$ cat src/rtl/relm_div_arb_pkg.sv
// Shared definitions for the arbitrated iterative divider: FSM states,
// divide-by-zero quotient and a one-hot to index helper.
package relm_div_arb_pkg;

  typedef enum logic [2:0] {
    IDLE = 3'd0,
    NORM = 3'd1,
    ITER = 3'd2,
    FIX  = 3'd3,
    DONE = 3'd4
  } state_t;

  // Quotient reported on divide-by-zero (sliced to the operand width).
  localparam logic [63:0] DZ_QUOT = '1;

  function automatic logic [6:0] onehot_index(input logic [63:0] oh);
    logic [6:0] idx;
    idx = '0;
    for (int unsigned i = 0; i < 64; i++) begin
      if (oh[i]) idx = idx | 7'(i);
    end
    return idx;
  endfunction

endpackage

$ cat src/rtl/relm_lower.sv
// Smears the highest set bit of x down to bit 0: y[i] = |x[W-1:i].
module relm_lower #(
  parameter int unsigned W = 32
) (
  input  logic [W-1:0] x,
  output logic [W-1:0] y
);

  logic run;

  always_comb begin
    y   = '0;
    run = 1'b0;
    for (int unsigned i = 0; i < W; i++) begin
      run          = run | x[W-1-i];
      y[W-1-i]     = run;
    end
  end

endmodule

$ cat src/rtl/relm_div_arb.sv
// Round-robin shared radix-2 divider: normalise, iterate msb(N)-msb(D)+1 steps,
// sign-fix, then hold a tagged result until accepted.
module relm_div_arb
  import relm_div_arb_pkg::*;
#(
  parameter int unsigned WD   = 32,
  parameter int unsigned NREQ = 2,
  parameter int unsigned WID  = 1
) (
  input  logic               clk,
  input  logic               rst,
  input  logic [NREQ-1:0]    req_valid,
  output logic [NREQ-1:0]    req_ready,
  input  logic [NREQ-1:0]    req_signed,
  input  logic [NREQ*WD-1:0] req_n,
  input  logic [NREQ*WD-1:0] req_d,
  output logic               rsp_valid,
  input  logic               rsp_ready,
  output logic [WID-1:0]     rsp_id,
  output logic [WD-1:0]      rsp_q,
  output logic [WD-1:0]      rsp_r,
  output logic               rsp_dz,
  output logic               busy
);

  localparam int unsigned CW = $clog2(WD + 1);

  state_t         state;
  logic [WID-1:0] rr;
  logic [WID-1:0] id;
  logic [WD-1:0]  n_raw, n_mag, d_mag, rem, div, quo;
  logic           neg_n, neg_d, dz;
  logic [CW-1:0]  cnt;

  // MSB of found flag, low bits the granted index.
  function automatic logic [WID:0] rr_pick(input logic [NREQ-1:0] v, input logic [WID-1:0] p);
    logic [WID:0] res;
    logic         found;
    int unsigned  idx;
    res   = '0;
    found = 1'b0;
    for (int unsigned k = 0; k < NREQ; k++) begin
      idx = (32'(p) + k) % NREQ;
      if (!found && v[idx]) begin
        found = 1'b1;
        res   = {1'b1, WID'(idx)};
      end
    end
    return res;
  endfunction

  logic [WID:0]   pick;
  logic [WID-1:0] gid;
  logic           accept;
  logic [WD-1:0]  gn, gd;
  logic           gs;

  assign pick   = rr_pick(req_valid, rr);
  assign gid    = pick[WID-1:0];
  assign accept = (state == IDLE) && !rst && pick[WID];
  assign gn     = req_n[32'(gid)*WD +: WD];
  assign gd     = req_d[32'(gid)*WD +: WD];
  assign gs     = req_signed[gid];

  always_comb begin
    req_ready = '0;
    if (accept) req_ready[gid] = 1'b1;
  end

  logic [WD-1:0] low_n, low_d;
  logic [6:0]    msb_n, msb_d;
  logic [7:0]    nbits;

  relm_lower #(.W(WD)) u_low_n (.x(n_mag), .y(low_n));
  relm_lower #(.W(WD)) u_low_d (.x(d_mag), .y(low_d));

  assign msb_n = onehot_index(64'(low_n ^ (low_n >> 1)));
  assign msb_d = onehot_index(64'(low_d ^ (low_d >> 1)));
  assign nbits = (n_mag >= d_mag) ? ({1'b0, msb_n} - {1'b0, msb_d} + 8'd1) : 8'd0;

  assign busy = (state != IDLE);

  always_ff @(posedge clk) begin
    if (rst) begin
      state     <= IDLE;
      rr        <= '0;
      id        <= '0;
      n_raw     <= '0;
      n_mag     <= '0;
      d_mag     <= '0;
      rem       <= '0;
      div       <= '0;
      quo       <= '0;
      neg_n     <= 1'b0;
      neg_d     <= 1'b0;
      dz        <= 1'b0;
      cnt       <= '0;
      rsp_valid <= 1'b0;
      rsp_id    <= '0;
      rsp_q     <= '0;
      rsp_r     <= '0;
      rsp_dz    <= 1'b0;
    end else begin
      case (state)
        IDLE: begin
          if (accept) begin
            n_raw <= gn;
            n_mag <= (gs && gn[WD-1]) ? -gn : gn;
            d_mag <= (gs && gd[WD-1]) ? -gd : gd;
            neg_n <= gs && gn[WD-1];
            neg_d <= gs && gd[WD-1];
            id    <= gid;
            rr    <= WID'((32'(gid) + 1) % NREQ);
            state <= NORM;
          end
        end
        NORM: begin
          quo <= '0;
          dz  <= 1'b0;
          if (d_mag == '0) begin
            quo   <= DZ_QUOT[WD-1:0];
            rem   <= n_raw;
            dz    <= 1'b1;
            state <= FIX;
          end else if (nbits == 8'd0) begin
            rem   <= n_mag;
            state <= FIX;
          end else begin
            rem   <= n_mag;
            div   <= d_mag << (nbits - 8'd1);
            cnt   <= nbits[CW-1:0];
            state <= ITER;
          end
        end
        ITER: begin
          if (rem >= div) begin
            rem <= rem - div;
            quo <= {quo[WD-2:0], 1'b1};
          end else begin
            quo <= {quo[WD-2:0], 1'b0};
          end
          div <= div >> 1;
          cnt <= cnt - CW'(1);
          if (cnt == CW'(1)) state <= FIX;
        end
        FIX: begin
          // Divide-by-zero results bypass the sign fix.
          rsp_id    <= id;
          rsp_dz    <= dz;
          rsp_q     <= (!dz && (neg_n ^ neg_d)) ? -quo : quo;
          rsp_r     <= (!dz && neg_n) ? -rem : rem;
          rsp_valid <= 1'b1;
          state     <= DONE;
        end
        DONE: begin
          if (rsp_ready) begin
            rsp_valid <= 1'b0;
            state     <= IDLE;
          end
        end
        default: state <= IDLE;
      endcase
    end
  end

endmodule
$ cat config.mk
export PLATFORM = ihp-sg13g2
export DESIGN_NAME = relm_div_arb
export DESIGN_NICKNAME = d
export VERILOG_FILES = /design/src/rtl/relm_div_arb_pkg.sv /design/src/rtl/relm_lower.sv /design/src/rtl/relm_div_arb.sv
export SDC_FILE = /design/constraint.sdc
export NUM_CORES = 1
export LEC_CHECK = 0
export BUFFER_PORTS_ARGS = -buffer_cell sg13g2_buf_2
export CORE_MARGIN = 24
export CORE_UTILIZATION = 40
export DETAILED_ROUTE_END_ITERATION = 10
export PLACE_DENSITY_LB_ADDON = 0.1
export SKIP_LAST_GASP = 1
export SLEW_MARGIN = 20
export SYNTH_ARGS = -nofsm -noshare
export SYNTH_HDL_FRONTEND = slang
export SYNTH_SLANG_ARGS = --single-unit
$ cat constraint.sdc
create_clock -name clk -period 2.9 [get_ports clk]
set_input_delay 0.58 -clock clk [delete_from_list [all_inputs] [get_ports clk]]
set_output_delay 0.58 -clock clk [all_outputs]
set_load 0.005 [all_outputs]
======== After elaboration in Yosys (flattened, before gate mapping) ========
Cells that the tools add are included.
word-level totals
  word-level logic and storage cells ...... 300
  bits of input ports ..................... 135
  register bits after elaboration ......... 273
operators by class
  bitwise logic cells ..................... 65
  muxes and demuxes ....................... 164
  shift operators ......................... 3
  order comparisons ....................... 6
  add/subtract/negate cells ............... 11
  reductions and logical operators ........ 22
  eq/ne operators ......................... 11
operators by type and width
  cell                                                            number
  6-bit 2-to-1 mux                                                66
  32-bit 2-to-1 mux                                               9
  32-bit one-hot mux with 2 select lines                          3
  5-bit 2-to-1 mux                                                32
  32-bit negation                                                 4
  64-bit by 7-bit variable part select with 32-bit output         2
  32-bit greater-or-equal comparator                              2
  4-bit 2-to-1 mux                                                16
  32-bit by 31-bit bitwise XOR with 32-bit output                 2
  1-bit OR                                                        62
  3-bit 2-to-1 mux                                                11
  32-bit zero test                                                1
  32-bit by 8-bit left shift with 32-bit output                   1
  32-bit subtractor                                               1
  1-bit 2-to-1 mux                                                15
  3-bit one-hot mux with 5 select lines                           1
  2-bit 2-to-1 mux                                                7
  2-bit inequality test (second input constant)                   6
  6-bit one-hot mux with 2 select lines                           1
  8-bit by 1-bit adder with 8-bit output (second input constant)  1
  1-bit logical AND                                               8
  8-bit zero test                                                 1
  8-bit 2-to-1 mux                                                1
  6-bit by 7-bit subtractor with 8-bit output                     1
  other kinds (18)                                                28

======== Longest topological paths before layout ========
Gate-level depths: netlist of the first run.
  word-level depth ........................ 103
  mapped depth ............................ 21

======== Modules after synthesis ========
From an unflattened synthesis of the first run, not the netlist that was laid out.
second synthesis, totals
  cell total of the unflattened synthesis .. 3,202
  area, all modules ....................... 42,468.8 µm²
by module, submodules not included
  module        area an instance (µm²)  instances  cells each  seq. area each (µm²)
  relm_div_arb  41,343.9                1          3,086       13,325.0
  relm_lower    562.5                   2          58          0.0

======== Worst setup path before layout of the first run ========
No wires, ideal clock.
  path kind ............................... input to register
  start point ............................. in req_valid[0]
  end point ............................... reg n_mag[30]
  path slack .............................. 0.154 ns
  arrival time ............................ 2.623 ns
  buffers on the path ..................... 6
  data required time ...................... 2.777 ns
  stages .................................. 19
  library setup time ...................... 0.123 ns
  path through ............................ nor2b_2 buf_8 nor2_2 buf_8 mux2_1 buf_4 nor4_2 nand4_1 buf_4 nor4_2 and4_1 buf_8 nand3_1 buf_4 nor4_2 nand2_2 o21ai_1 xor2_1 o21ai_1
between the ends
  cells in the longest elaborated chain, start to end .. 10
  elaborated cells between the ends (all ways) .. 17
  classes of those cells .................. 1 x add/sub; 1 x shift; 10 x mux; 5 x reduce/logical
RTL lines
  item                                                     line                 RTL
  from (decl)                                              relm_div_arb.sv:12   input logic [NREQ-1:0] req_valid,
  1-bit 2-to-1 mux (not written as such) (2 in series)     relm_div_arb.sv:44   if (!found && v[idx]) begin
  1-bit 2-to-1 mux                                         relm_div_arb.sv:44
  1-bit zero test                                          relm_div_arb.sv:44
  1-bit logical AND                                        relm_div_arb.sv:44
  2-bit 2-to-1 mux (*)                                     relm_div_arb.sv:44
  branches (longest 4 deep; another with 32-bit negation)  --
  to (signal assigned)                                     relm_div_arb.sv:108  n_mag <= (gs && gn[WD-1]) ? -gn : gn;
  to (decl)                                                relm_div_arb.sv:31   logic [WD-1:0] n_raw, n_mag, d_mag, rem, div, quo;
Every way passes the cells marked *. The select of a mux whose other input is x is not followed.
A chain may end at the register's enable or synchronous reset.

======== Final worst setup path of the first run ========
  start point ............................. reg d_mag[30]
  end point ............................... reg div[24]
between the ends
  cells in the longest elaborated chain, start to end .. 102
  elaborated cells between the ends (all ways) .. 108
  classes of those cells .................. 3 x add/sub; 1 x order compare; 2 x eq/ne; 1 x shift; 67 x mux; 31 x bitwise; 3 x reduce/logical
RTL lines
  item                                             line                    RTL
  from (decl)                                      relm_div_arb.sv:31
  from (signal assigned)                           relm_div_arb.sv:109     d_mag <= (gs && gd[WD-1]) ? -gd : gd;
  1-bit OR (30 in series)                          relm_lower.sv:15        run = run | x[W-1-i];
  32-bit by 31-bit bitwise XOR with 32-bit output  relm_div_arb.sv:78      assign msb_d = onehot_index(64'(low_d ^ (low_d >> 1)));
  1-bit 2-to-1 mux                                 relm_div_arb_pkg.sv:20  if (oh[i]) idx = idx | 7'(i);
  2-bit 2-to-1 mux (2 in series)                   relm_div_arb_pkg.sv:20
  3-bit 2-to-1 mux (4 in series)                   relm_div_arb_pkg.sv:20
  4-bit 2-to-1 mux (8 in series)                   relm_div_arb_pkg.sv:20
  5-bit 2-to-1 mux (16 in series)                  relm_div_arb_pkg.sv:20
  6-bit 2-to-1 mux (32 in series)                  relm_div_arb_pkg.sv:20
  6-bit by 7-bit subtractor with 8-bit output      relm_div_arb.sv:79      assign nbits = (n_mag >= d_mag) ? ({1'b0, msb_n} - {1'b0, msb_d} + 8'd1) : 8'd0;
  8-bit by 1-bit adder with 8-bit output           relm_div_arb.sv:79
  8-bit 2-to-1 mux                                 relm_div_arb.sv:79
  8-bit by 1-bit subtractor with 8-bit output      relm_div_arb.sv:130     div <= d_mag << (nbits - 8'd1);
  32-bit by 8-bit left shift with 32-bit output    relm_div_arb.sv:130
  32-bit 2-to-1 mux                                relm_div_arb.sv:125     end else if (nbits == 8'd0) begin
  32-bit 2-to-1 mux                                relm_div_arb.sv:120     if (d_mag == '0) begin
  32-bit one-hot mux with 2 select lines           relm_div_arb.sv:104     case (state)
  to (signal assigned)                             relm_div_arb.sv:130
  to (signal assigned)                             relm_div_arb.sv:142     div <= div >> 1;
  to (decl)                                        relm_div_arb.sv:31
Parallel ways exist; a longest one is shown, timed or not. The select of a mux whose other input is x is not followed.

==> flow_summary_export.csv, run 1 <==
group,metric,value,unit
run_status,status,"finished, final reports clean",
drt,highest_layer,"Metal5",
synth,yosysUniqueCellTypes,41,
clocking,root_buffer,"buf_16",
placed_design,dp_cells,3357,
sta,drv_fanout,0,
clocking,path_clk_slew,0.02,ns
placed_design,hpwl,82.8,mm
drt,ant_nets,0,
drt,wl_metal2,49.1,mm
power,p_int,15.7,mW
setup_path,arrival,2.89,ns
power,ir_drop,21600,uV
setup_path,endpoint_kind,"flip-flop",
die,dieArea,0.130,sq mm
setup_path,path_class,"reg2reg",
power,p_seq_share,28.1,%
synth,ys_ff_latch,272,
grt,antenna_found_initial,0,
drt,drcViolationCount,0,
synth,ys.flop_type,"dfrbpq_1",
drt,wl_metal4,4.45,mm
clocking,cts_max_level,3,
sta,skew,0.0112,ns
placed_design,gp_congestion,0.549,
die,fp.dieW,361,um
sta,slew_headroom,83.2,%
drt,wl_metal3,46.2,mm
placed_design,port-buffer-count,204,
layout,layout_common_cells,"buf_1, o21ai_1, nor2_1, tiehi, dfrbpq_1",
drt,vias,21082,
clocking,cts_sinks,272,
clocking,cts_tree,"done",
hold_path,hp-class,"reg2reg",
setup_path,critPathSlowestCell,"a221oi_1",
layout,mostFrequentLayoutCell,"buf_1",
die,start_util,40.4,%
synth,syn_area,0.0391,sq mm
die,die_height,361,um
die,taps,0,
layout,instances_no_fill,3421,
setup_path,worstPathRequired,3.04,ns
sta,fin_tns_setup,0,ns
clocking,clock_path_buffers,3,
power,clockPowerShare,14.2,%
drt,wl_per_cell,29.2,um
drt,via_per_inst,6.16,
drt,first_pass_iters,5,
die,ios,205,
synth,avgSynthCellArea,13.7,sq um
sta,fin_crit_sh,94.7,%
power,p_comb_share,57.7,%
drt,drt_iter0_drc,1295,
layout,areaGrowthSynthToFinish,15.2,%
layout,drive_above_1_share,10.7,%
sta,rsz0062_at_grt,"true",
clocking,hold_buffers,0,
power,p_per_area,578,mW/mm^2
sta,finalSetupViolCount,0,
grt,grt_start_max_net_pins,9,
grt,grt_pass1_wl,150,mm
power,netSwitchingPower,10.3,mW
die,std_cell_rows,82,
sta,tightest_slew,0.420,ns
setup_path,crit_path_max_incr_delay,0.21,ns
sta,hold_viol,0,
power,p_leak,3430,nW
synth,ys_seq_area_share,34.0,%
setup_path,worstPathCellList,"buf_1 -> or2_1 -> nand3b_1 -> a21oi_1 -> nand3_1 -> buf_1 -> xnor2_1 -> and2_1 -> a221oi_1 -> nand2_1 -> mux2_1 -> buf_2 -> buf_8 -> o21ai_1 -> a221oi_1 -> nor4_2",
setup_path,critical_path.max_fanout,8,
sta,fmax,0.364,GHz
power,p_total,26.1,mW
setup_path,r2r_slack,0.15,ns
clocking,numCtsBuffers,43,
grt,grt_pass1_vias,21399,
sta,slew_viol_final,0,
power,switching_share,39.7,%
sta,period_minus_slack,2.75,ns
die,coreArea,0.0969,sq mm
setup_path,rr_worst_depth,16,
grt,gr-usage-all-layers,9.69,%
layout,antenna-diode-count,0,
drt,wirelength,99.8,mm
sta,hold_ws,0.291,ns
clocking,clock_latency,0.28,ns
placed_design,post-place-ws,-0.229,ns
setup_path,crit_path_start_kind,"flip-flop",
synth,synth_warnings,1,
grt,grt-ovfl-total,0,
job,drv_cap,0,
hold_path,hold_depth,2,
sta,worst_slack,0.153,ns
layout,nets,3552,
synth,syn_inst,2864,
kinds of logic (layout without fill, tap and decap cells):
kind of cell | Yosys count | in the layout | synth area share [%]
other cells | 1 | 272 | 0.0185
flops | 272 | 272 | 34.0
mux | 120 | 120 | 6.03
xor+xnor | 176 | 176 | 6.53
buf+inv | 479 | 765 | 10.4
compound gates | 705 | 705 | 17.9
simple gates | 1111 | 1111 | 25.1
what timing repair did:
| item | in CTS | in global routing |
|---|---|---|
| pin swaps | 1 | 11 |
| setup endpoints to repair | 4 | 29 |
| gates resized for setup | 1 | 12 |
| setup buffers | 2 | 13 |
final cells by class:
class / count / area [sq um]
flip-flops and latches: 272 / 13300
repair buffers: 629 / 5320
fillers: 6001 / 51800
inverters: 87 / 479
tie cells: 272 / 1970
clock buffers: 49 / 2220
multi-input cells: 2112 / 21800
metrics by stage:
stage / instance area (sq um) / utilization [%]
after global placement: 42700 / 44.1
after floorplan: 41100 / -
after detailed placement: 42700 / 44.1
after CTS: 44900 / 46.4
after global routing: 45100 / 46.6
final: 45100 / 46.6
registers in the layout, indices dropped and copies added (netlist names):
register   flops
cnt            6
d_mag         32
div           32
dz             1
id             1
n_mag         31
n_raw         32
neg_d          1
neg_n          1
quo           32
rem           32
rr             1
rsp_dz         1
rsp_id         1
rsp_q         32
rsp_r         32
rsp_valid      1
state          3
path summary, 6_finish.rpt:
check                                from        end
worst min-delay path            n_raw[18]  n_raw[18]
worst max register to register  d_mag[30]    div[24]
worst max-delay path            d_mag[30]    div[24]
worst min register to register  n_raw[18]  n_raw[18]
Yosys cell counts, types with 64 or more instances:
library cell	count	area share, %
xnor2_1	113	4.2
a21oi_1	224	5.2
dfrbpq_1	272	34
nor2b_1	64	1.5
o21ai_1	329	7.6
inv_1	86	1.2
mux2_1	110	5.1
nor3_1	101	2.3
nand2_1	222	4.1
nor2_1	273	5.1
buf_1	254	4.7
nand3_1	135	3.1
buf_2	85	2.0
nand2b_1	100	2.3
power by group through the flow:
stage | clock (mW) | combinational (mW) | sequential, mW
floorplan | 0 | 11.9 | 6.69
global placement | 0 | 14.5 | 7.33
detailed placement | 0 | 14.6 | 7.36
CTS | 3.75 | 14.7 | 7.32
global route | 3.89 | 16.3 | 7.43
finish | 3.70 | 15.0 | 7.31
routing by layer:
| layer | track usage [%] | vias to the layer above |
|---|---|---|
| Metal3 | 16.3 | 563 |
| Metal1 | - | 10802 |
| Metal5 | 0 | - |
| Metal2 | 22.5 | 9709 |
| Metal4 | 0.516 | 8 |
critical path, delay by kind of cell (launching register included):
| family | cells | cell delay, ns |
|---|---|---|
| mux | 1 | 0.16 |
| compound gates | 4 | 0.68 |
| xor+xnor | 1 | 0.18 |
| flops | 1 | 0.18 |
| buf+inv | 4 | 0.59 |
| simple gates | 6 | 0.79 |
Note: power is estimated with default switching activity, not from simulation.
==> run 2: changes to the inputs <==
- SYNTH_HIERARCHICAL: default -> 1
- clock period: 2.9 -> 3.03 ns (I/O delays scaled with it)
==> flow_summary_export.csv, run 2 <==
group,metric,value,unit
run_status,status,"finished, violations left",
run_status,violations,"negative setup slack",
sta,finalSetupViolCount,39,
sta,slew_viol_final,0,
sta,fin_crit_sh,112,%
synth,syn_inst,3196,
sta,worst_slack,-0.371,ns
hold_path,min_from,"n_raw[22]",
sta,rsz0062_at_grt,"true",
sta,hold_viol,0,
grt,antenna_found_initial,1,
setup_path,crit_path_start_kind,"flip-flop",
setup_path,cpMostUsedCell,"buf_1",
clocking,cts_sinks,272,
clocking,root_buffer,"buf_16",
layout,fin_area,0.0523,sq mm
grt,grt_start_max_net_pins,9,
layout,areaGrowthSynthToFinish,23.3,%
clocking,clock_latency,0.28,ns
hold_path,hold_depth,2,
sta,drv_fanout,0,
grt,grt_pass1_wl,178,mm
sta,fmax,0.294,GHz
drt,wl_per_cell,29.3,um
drt,wirelength,121,mm
grt,grt_pass1_vias,24998,
placed_design,gp_congestion,0.580,
die,coreArea,0.105,sq mm
clocking,cts_max_level,3,
drt,drcViolationCount,0,
layout,layout_common_cells,"buf_1, buf_2, o21ai_1",
setup_path,worstReg2RegEnd,"div[17]",
placed_design,hpwl,101,mm
clocking,path_clk_slew,0.02,ns
die,die_height,374,um
hold_path,hold_end,"n_raw[22]",
setup_path,r2r_slack,-0.37,ns
die,fp.dieW,374,um
drt,drt_iter0_drc,1561,
sta,slew_headroom,84.3,%
setup_path,crit_path_max_incr_delay,0.20,ns
sta,period_minus_slack,3.40,ns
clocking,clock_path_buffers,3,
sta,skew,0.0105,ns
layout,nets,4257,
layout,antenna-diode-count,0,
synth,syn_area,0.0424,sq mm
job,drv_cap,0,
setup_path,regToRegStartpoint,"n_mag[29]",
clocking,hold_buffers,0,
die,dieArea,0.140,sq mm
setup_path,rr_worst_depth,28,
setup_path,critPathSlowestCell,"nand4_1",
clocking,numCtsBuffers,43,
synth,avgSynthCellArea,13.3,sq um
setup_path,path_class,"reg2reg",
hold_path,hp-class,"reg2reg",
placed_design,port-buffer-count,204,
grt,grt-ovfl-total,0,
die,taps,0,
clocking,cts_tree,"done",
setup_path,arrival,3.53,ns
die,ios,205,
placed_design,place_area,0.0487,sq mm
drt,ant_nets,0,
synth,synth_warnings,5,
layout,drive_above_1_share,13.3,%
die,start_util,40.6,%
die,std_cell_rows,85,
setup_path,endpoint_kind,"flip-flop",
sta,tightest_slew,0.394,ns
setup_path,critical_path.max_fanout,8,
layout,fillers,6365,
drt,via_per_inst,6.20,
setup_path,worstPathRequired,3.16,ns
layout,mostFrequentLayoutCell,"buf_1",
grt,gr-usage-all-layers,10.9,%
drt,first_pass_iters,7,
drt,vias,25600,
## run 2: area by class of cell
type	count	area, sq um	area share (%)
clock buffer	49	2220	4.25
inverter	124	677	1.29
multi-input combinational	2365	25100	48.0
sequential	272	13300	25.5
tie	272	1970	3.77
timing repair buffer	1044	9000	17.2
## run 2: worst max path at each step
stage | start | endpoint | slack, ns | cells after the start
3_3_place_gp | d_mag[25] | div[30] | -0.38 | 20
4_1_cts | n_mag[26] | div[17] | -0.26 | 23
2_1_floorplan | d_mag[30] | div[24] | -0.09 | 24
3_5_place_dp | n_mag[25] | div[26] | -0.41 | 19
5_1_grt | n_mag[29] | div[22] | -0.58 | 23
6_report | n_mag[29] | div[17] | -0.37 | 28
## run 2: per-layer routing
layer / GRT usage [%] / routed length, um
Metal2: 25.6 / 58100
Metal5: 0 / 83
Metal4: 0.958 / 8020
Metal3: 17.9 / 54800
## run 2: what timing repair did
item	CTS	global route
gates resized for setup	85	54
gates cloned	0	0
pin swaps	87	91
setup endpoints to repair	39	66
hold endpoints to repair	0	0
setup buffers	53	41
## run 2: metrics by stage
| stage | TNS, ns | cells | hold slack, ns | util, % | worst slack (ns) |
|---|---|---|---|---|---|
| global placement | -10.19 | 3988 | 0.279 | 46.5 | -0.379 |
| global route | -19.81 | 4126 | 0.305 | 50.0 | -0.579 |
| floorplan | -0.826 | 3467 | 0.267 | - | -0.0930 |
| CTS | -7.67 | 4088 | 0.287 | 49.5 | -0.262 |
| detailed placement | -13.50 | 3988 | 0.280 | 46.5 | -0.409 |
| finish | -11.89 | 4126 | 0.287 | 50.0 | -0.371 |
## run 2: worst max-delay path: cells and delay by family, from the launching register on
family	cells	cell delay, ns
and+or+nand+nor	9	0.90
DFF	1	0.18
buffers and inverters	14	1.41
AOI/OAI and AO/OA	5	0.74
Power of run 2 is not shown: default switching activity piles up to over one toggle a cycle in this logic, so the estimate is an artifact.
==> run 3: changes to the inputs <==
- CORE_ASPECT_RATIO: default -> 1.25
==> flow_summary_export.csv, run 3 (synthesized netlist as in run 2, its figures left out) <==
group,metric,value,unit
run_status,status,"finished, violations left",
run_status,violations,"negative setup slack",
setup_path,arrival,3.74,ns
layout,layout_common_cells,"buf_1, buf_2, o21ai_1",
grt,grt_pass1_vias,25087,
grt,grt-ovfl-total,0,
clocking,clock_path_buffers,3,
die,die_height,412,um
clocking,path_clk_slew,0.02,ns
clocking,numCtsBuffers,43,
placed_design,gp_congestion,0.586,
die,std_cell_rows,95,
layout,areaGrowthSynthToFinish,24.1,%
sta,worst_slack,-0.549,ns
job,drv_cap,0,
die,taps,0,
sta,rsz0062_at_grt,"true",
die,fp.dieW,339,um
layout,multi_input_area,0.0251,sq mm
grt,gr-usage-all-layers,11.2,%
setup_path,path_class,"reg2reg",
sta,tightest_slew,0.509,ns
layout,antenna-diode-count,0,
clocking,hold_buffers,0,
layout,drive_above_1_share,13.6,%
clocking,cts_tree,"done",
placed_design,port-buffer-count,204,
drt,via_per_inst,6.33,
setup_path,critical_path.max_fanout,4,
drt,drcViolationCount,0,
layout,nets,4269,
setup_path,worstPathRequired,3.19,ns
layout,mostFrequentLayoutCell,"buf_1",
sta,slew_viol_final,0,
sta,fmax,0.279,GHz
placed_design,hpwl,103,mm
die,dieArea,0.140,sq mm
hold_path,hp-class,"reg2reg",
die,coreArea,0.104,sq mm
drt,ant_nets,0,
die,ios,205,
sta,period_minus_slack,3.58,ns
drt,drt_iter0_drc,1766,
sta,drv_fanout,0,
grt,grt_pass1_wl,183,mm
clocking,clock_latency,0.30,ns
sta,finalSetupViolCount,39,
layout,final_util,50.4,%
drt,first_pass_iters,4,
sta,hold_viol,0,
sta,slew_headroom,79.7,%
drt,vias,26201,
sta,skew,0.0199,ns
clocking,cts_max_level,3,
clocking,root_buffer,"buf_16",
setup_path,crit_path_start_kind,"flip-flop",
drt,wl_per_cell,29.9,um
die,start_util,40.6,%
clocking,cts_sinks,272,
grt,grt_start_max_net_pins,9,
layout,fillers,6359,
sta,fin_crit_sh,118,%
sta,hold_ws,0.287,ns
drt,wirelength,124,mm
grt,antenna_found_initial,0,
layout,ff_latch_area,0.0133,sq mm
setup_path,endpoint_kind,"flip-flop",
==> run 3: cell count changes in the layout (fill, tap and decap cells not counted), moves of 3 or more <==
cell,before,now
buf_8,33,43
buf_4,27,35
a21oi_1,201,196
a21oi_2,14,19
buf_1,665,661
nand2_1,242,245
nand2_2,16,13
==> run 3: final timing paths <==
path              startpoint       end  slack (ns)  cells past startpoint
setup / recovery   n_mag[20]   div[23]       -0.55                     27
hold / removal      n_raw[6]  n_raw[6]        0.29                      2
setup reg to reg   n_mag[20]   div[23]       -0.55                     27
hold reg to reg     n_raw[6]  n_raw[6]        0.29                      2
==> run 3: repair_timing <==
action | in CTS | in global routing
gates resized for setup | 76 | 60
cloned | 0 | 0
endpoints found under the setup margin | 39 | 61
pin swaps | 93 | 81
setup buffers | 62 | 34
==> run 3: stage by stage <==
step	area, sq um	setup slack (ns)	setup TNS [ns]	cells
after CTS	52100	-0.356	-11.50	4108
after global placement	48900	-0.628	-18.43	3996
after global routing	52600	-0.664	-23.31	4138
final	52600	-0.549	-17.93	4138
after detailed placement	49000	-0.657	-20.37	3998
after floorplan	44500	-0.0930	-0.826	3467
==> run 3: cell type report <==
class,instances,area share [%]
Tie cell,272,3.75
Timing Repair Buffer,1056,17.7
Sequential cell,272,25.3
Multi-Input combinational cell,2365,47.7
Clock buffer,49,4.22
Inverter,124,1.29
==> run 3: critical path, stage by stage (launching register included) <==
cell and delay, ns:
dfrbpq_2 0.18, nor4_2 0.19, buf_2 0.13, nand2b_1 0.10
buf_2 0.11, nor4_2 0.19, buf_1 0.13, nand2b_1 0.07
buf_1 0.08, nor4_2 0.12, a22oi_1 0.18, or4_1 0.20
a221oi_1 0.13, buf_2 0.15, nor3_2 0.05, buf_1 0.06
or2_1 0.12, a21o_1 0.17, buf_8 0.10, nand4_1 0.04
nand4_1 0.16, buf_8 0.13, o21ai_1 0.12, buf_2 0.13
buf_1 0.08, o21ai_1 0.05, a221oi_1 0.15, a221oi_1 0.11
==> run 3: layer usage <==
metal	GRT usage (%)	wire [um]	vias up
Metal5	0	33	-
Metal1	-	-	12922
Metal4	1.31	10400	14
Metal2	28.1	61600	12125
Metal3	16.6	51800	1140
Power of run 3 is left out for the same reason.
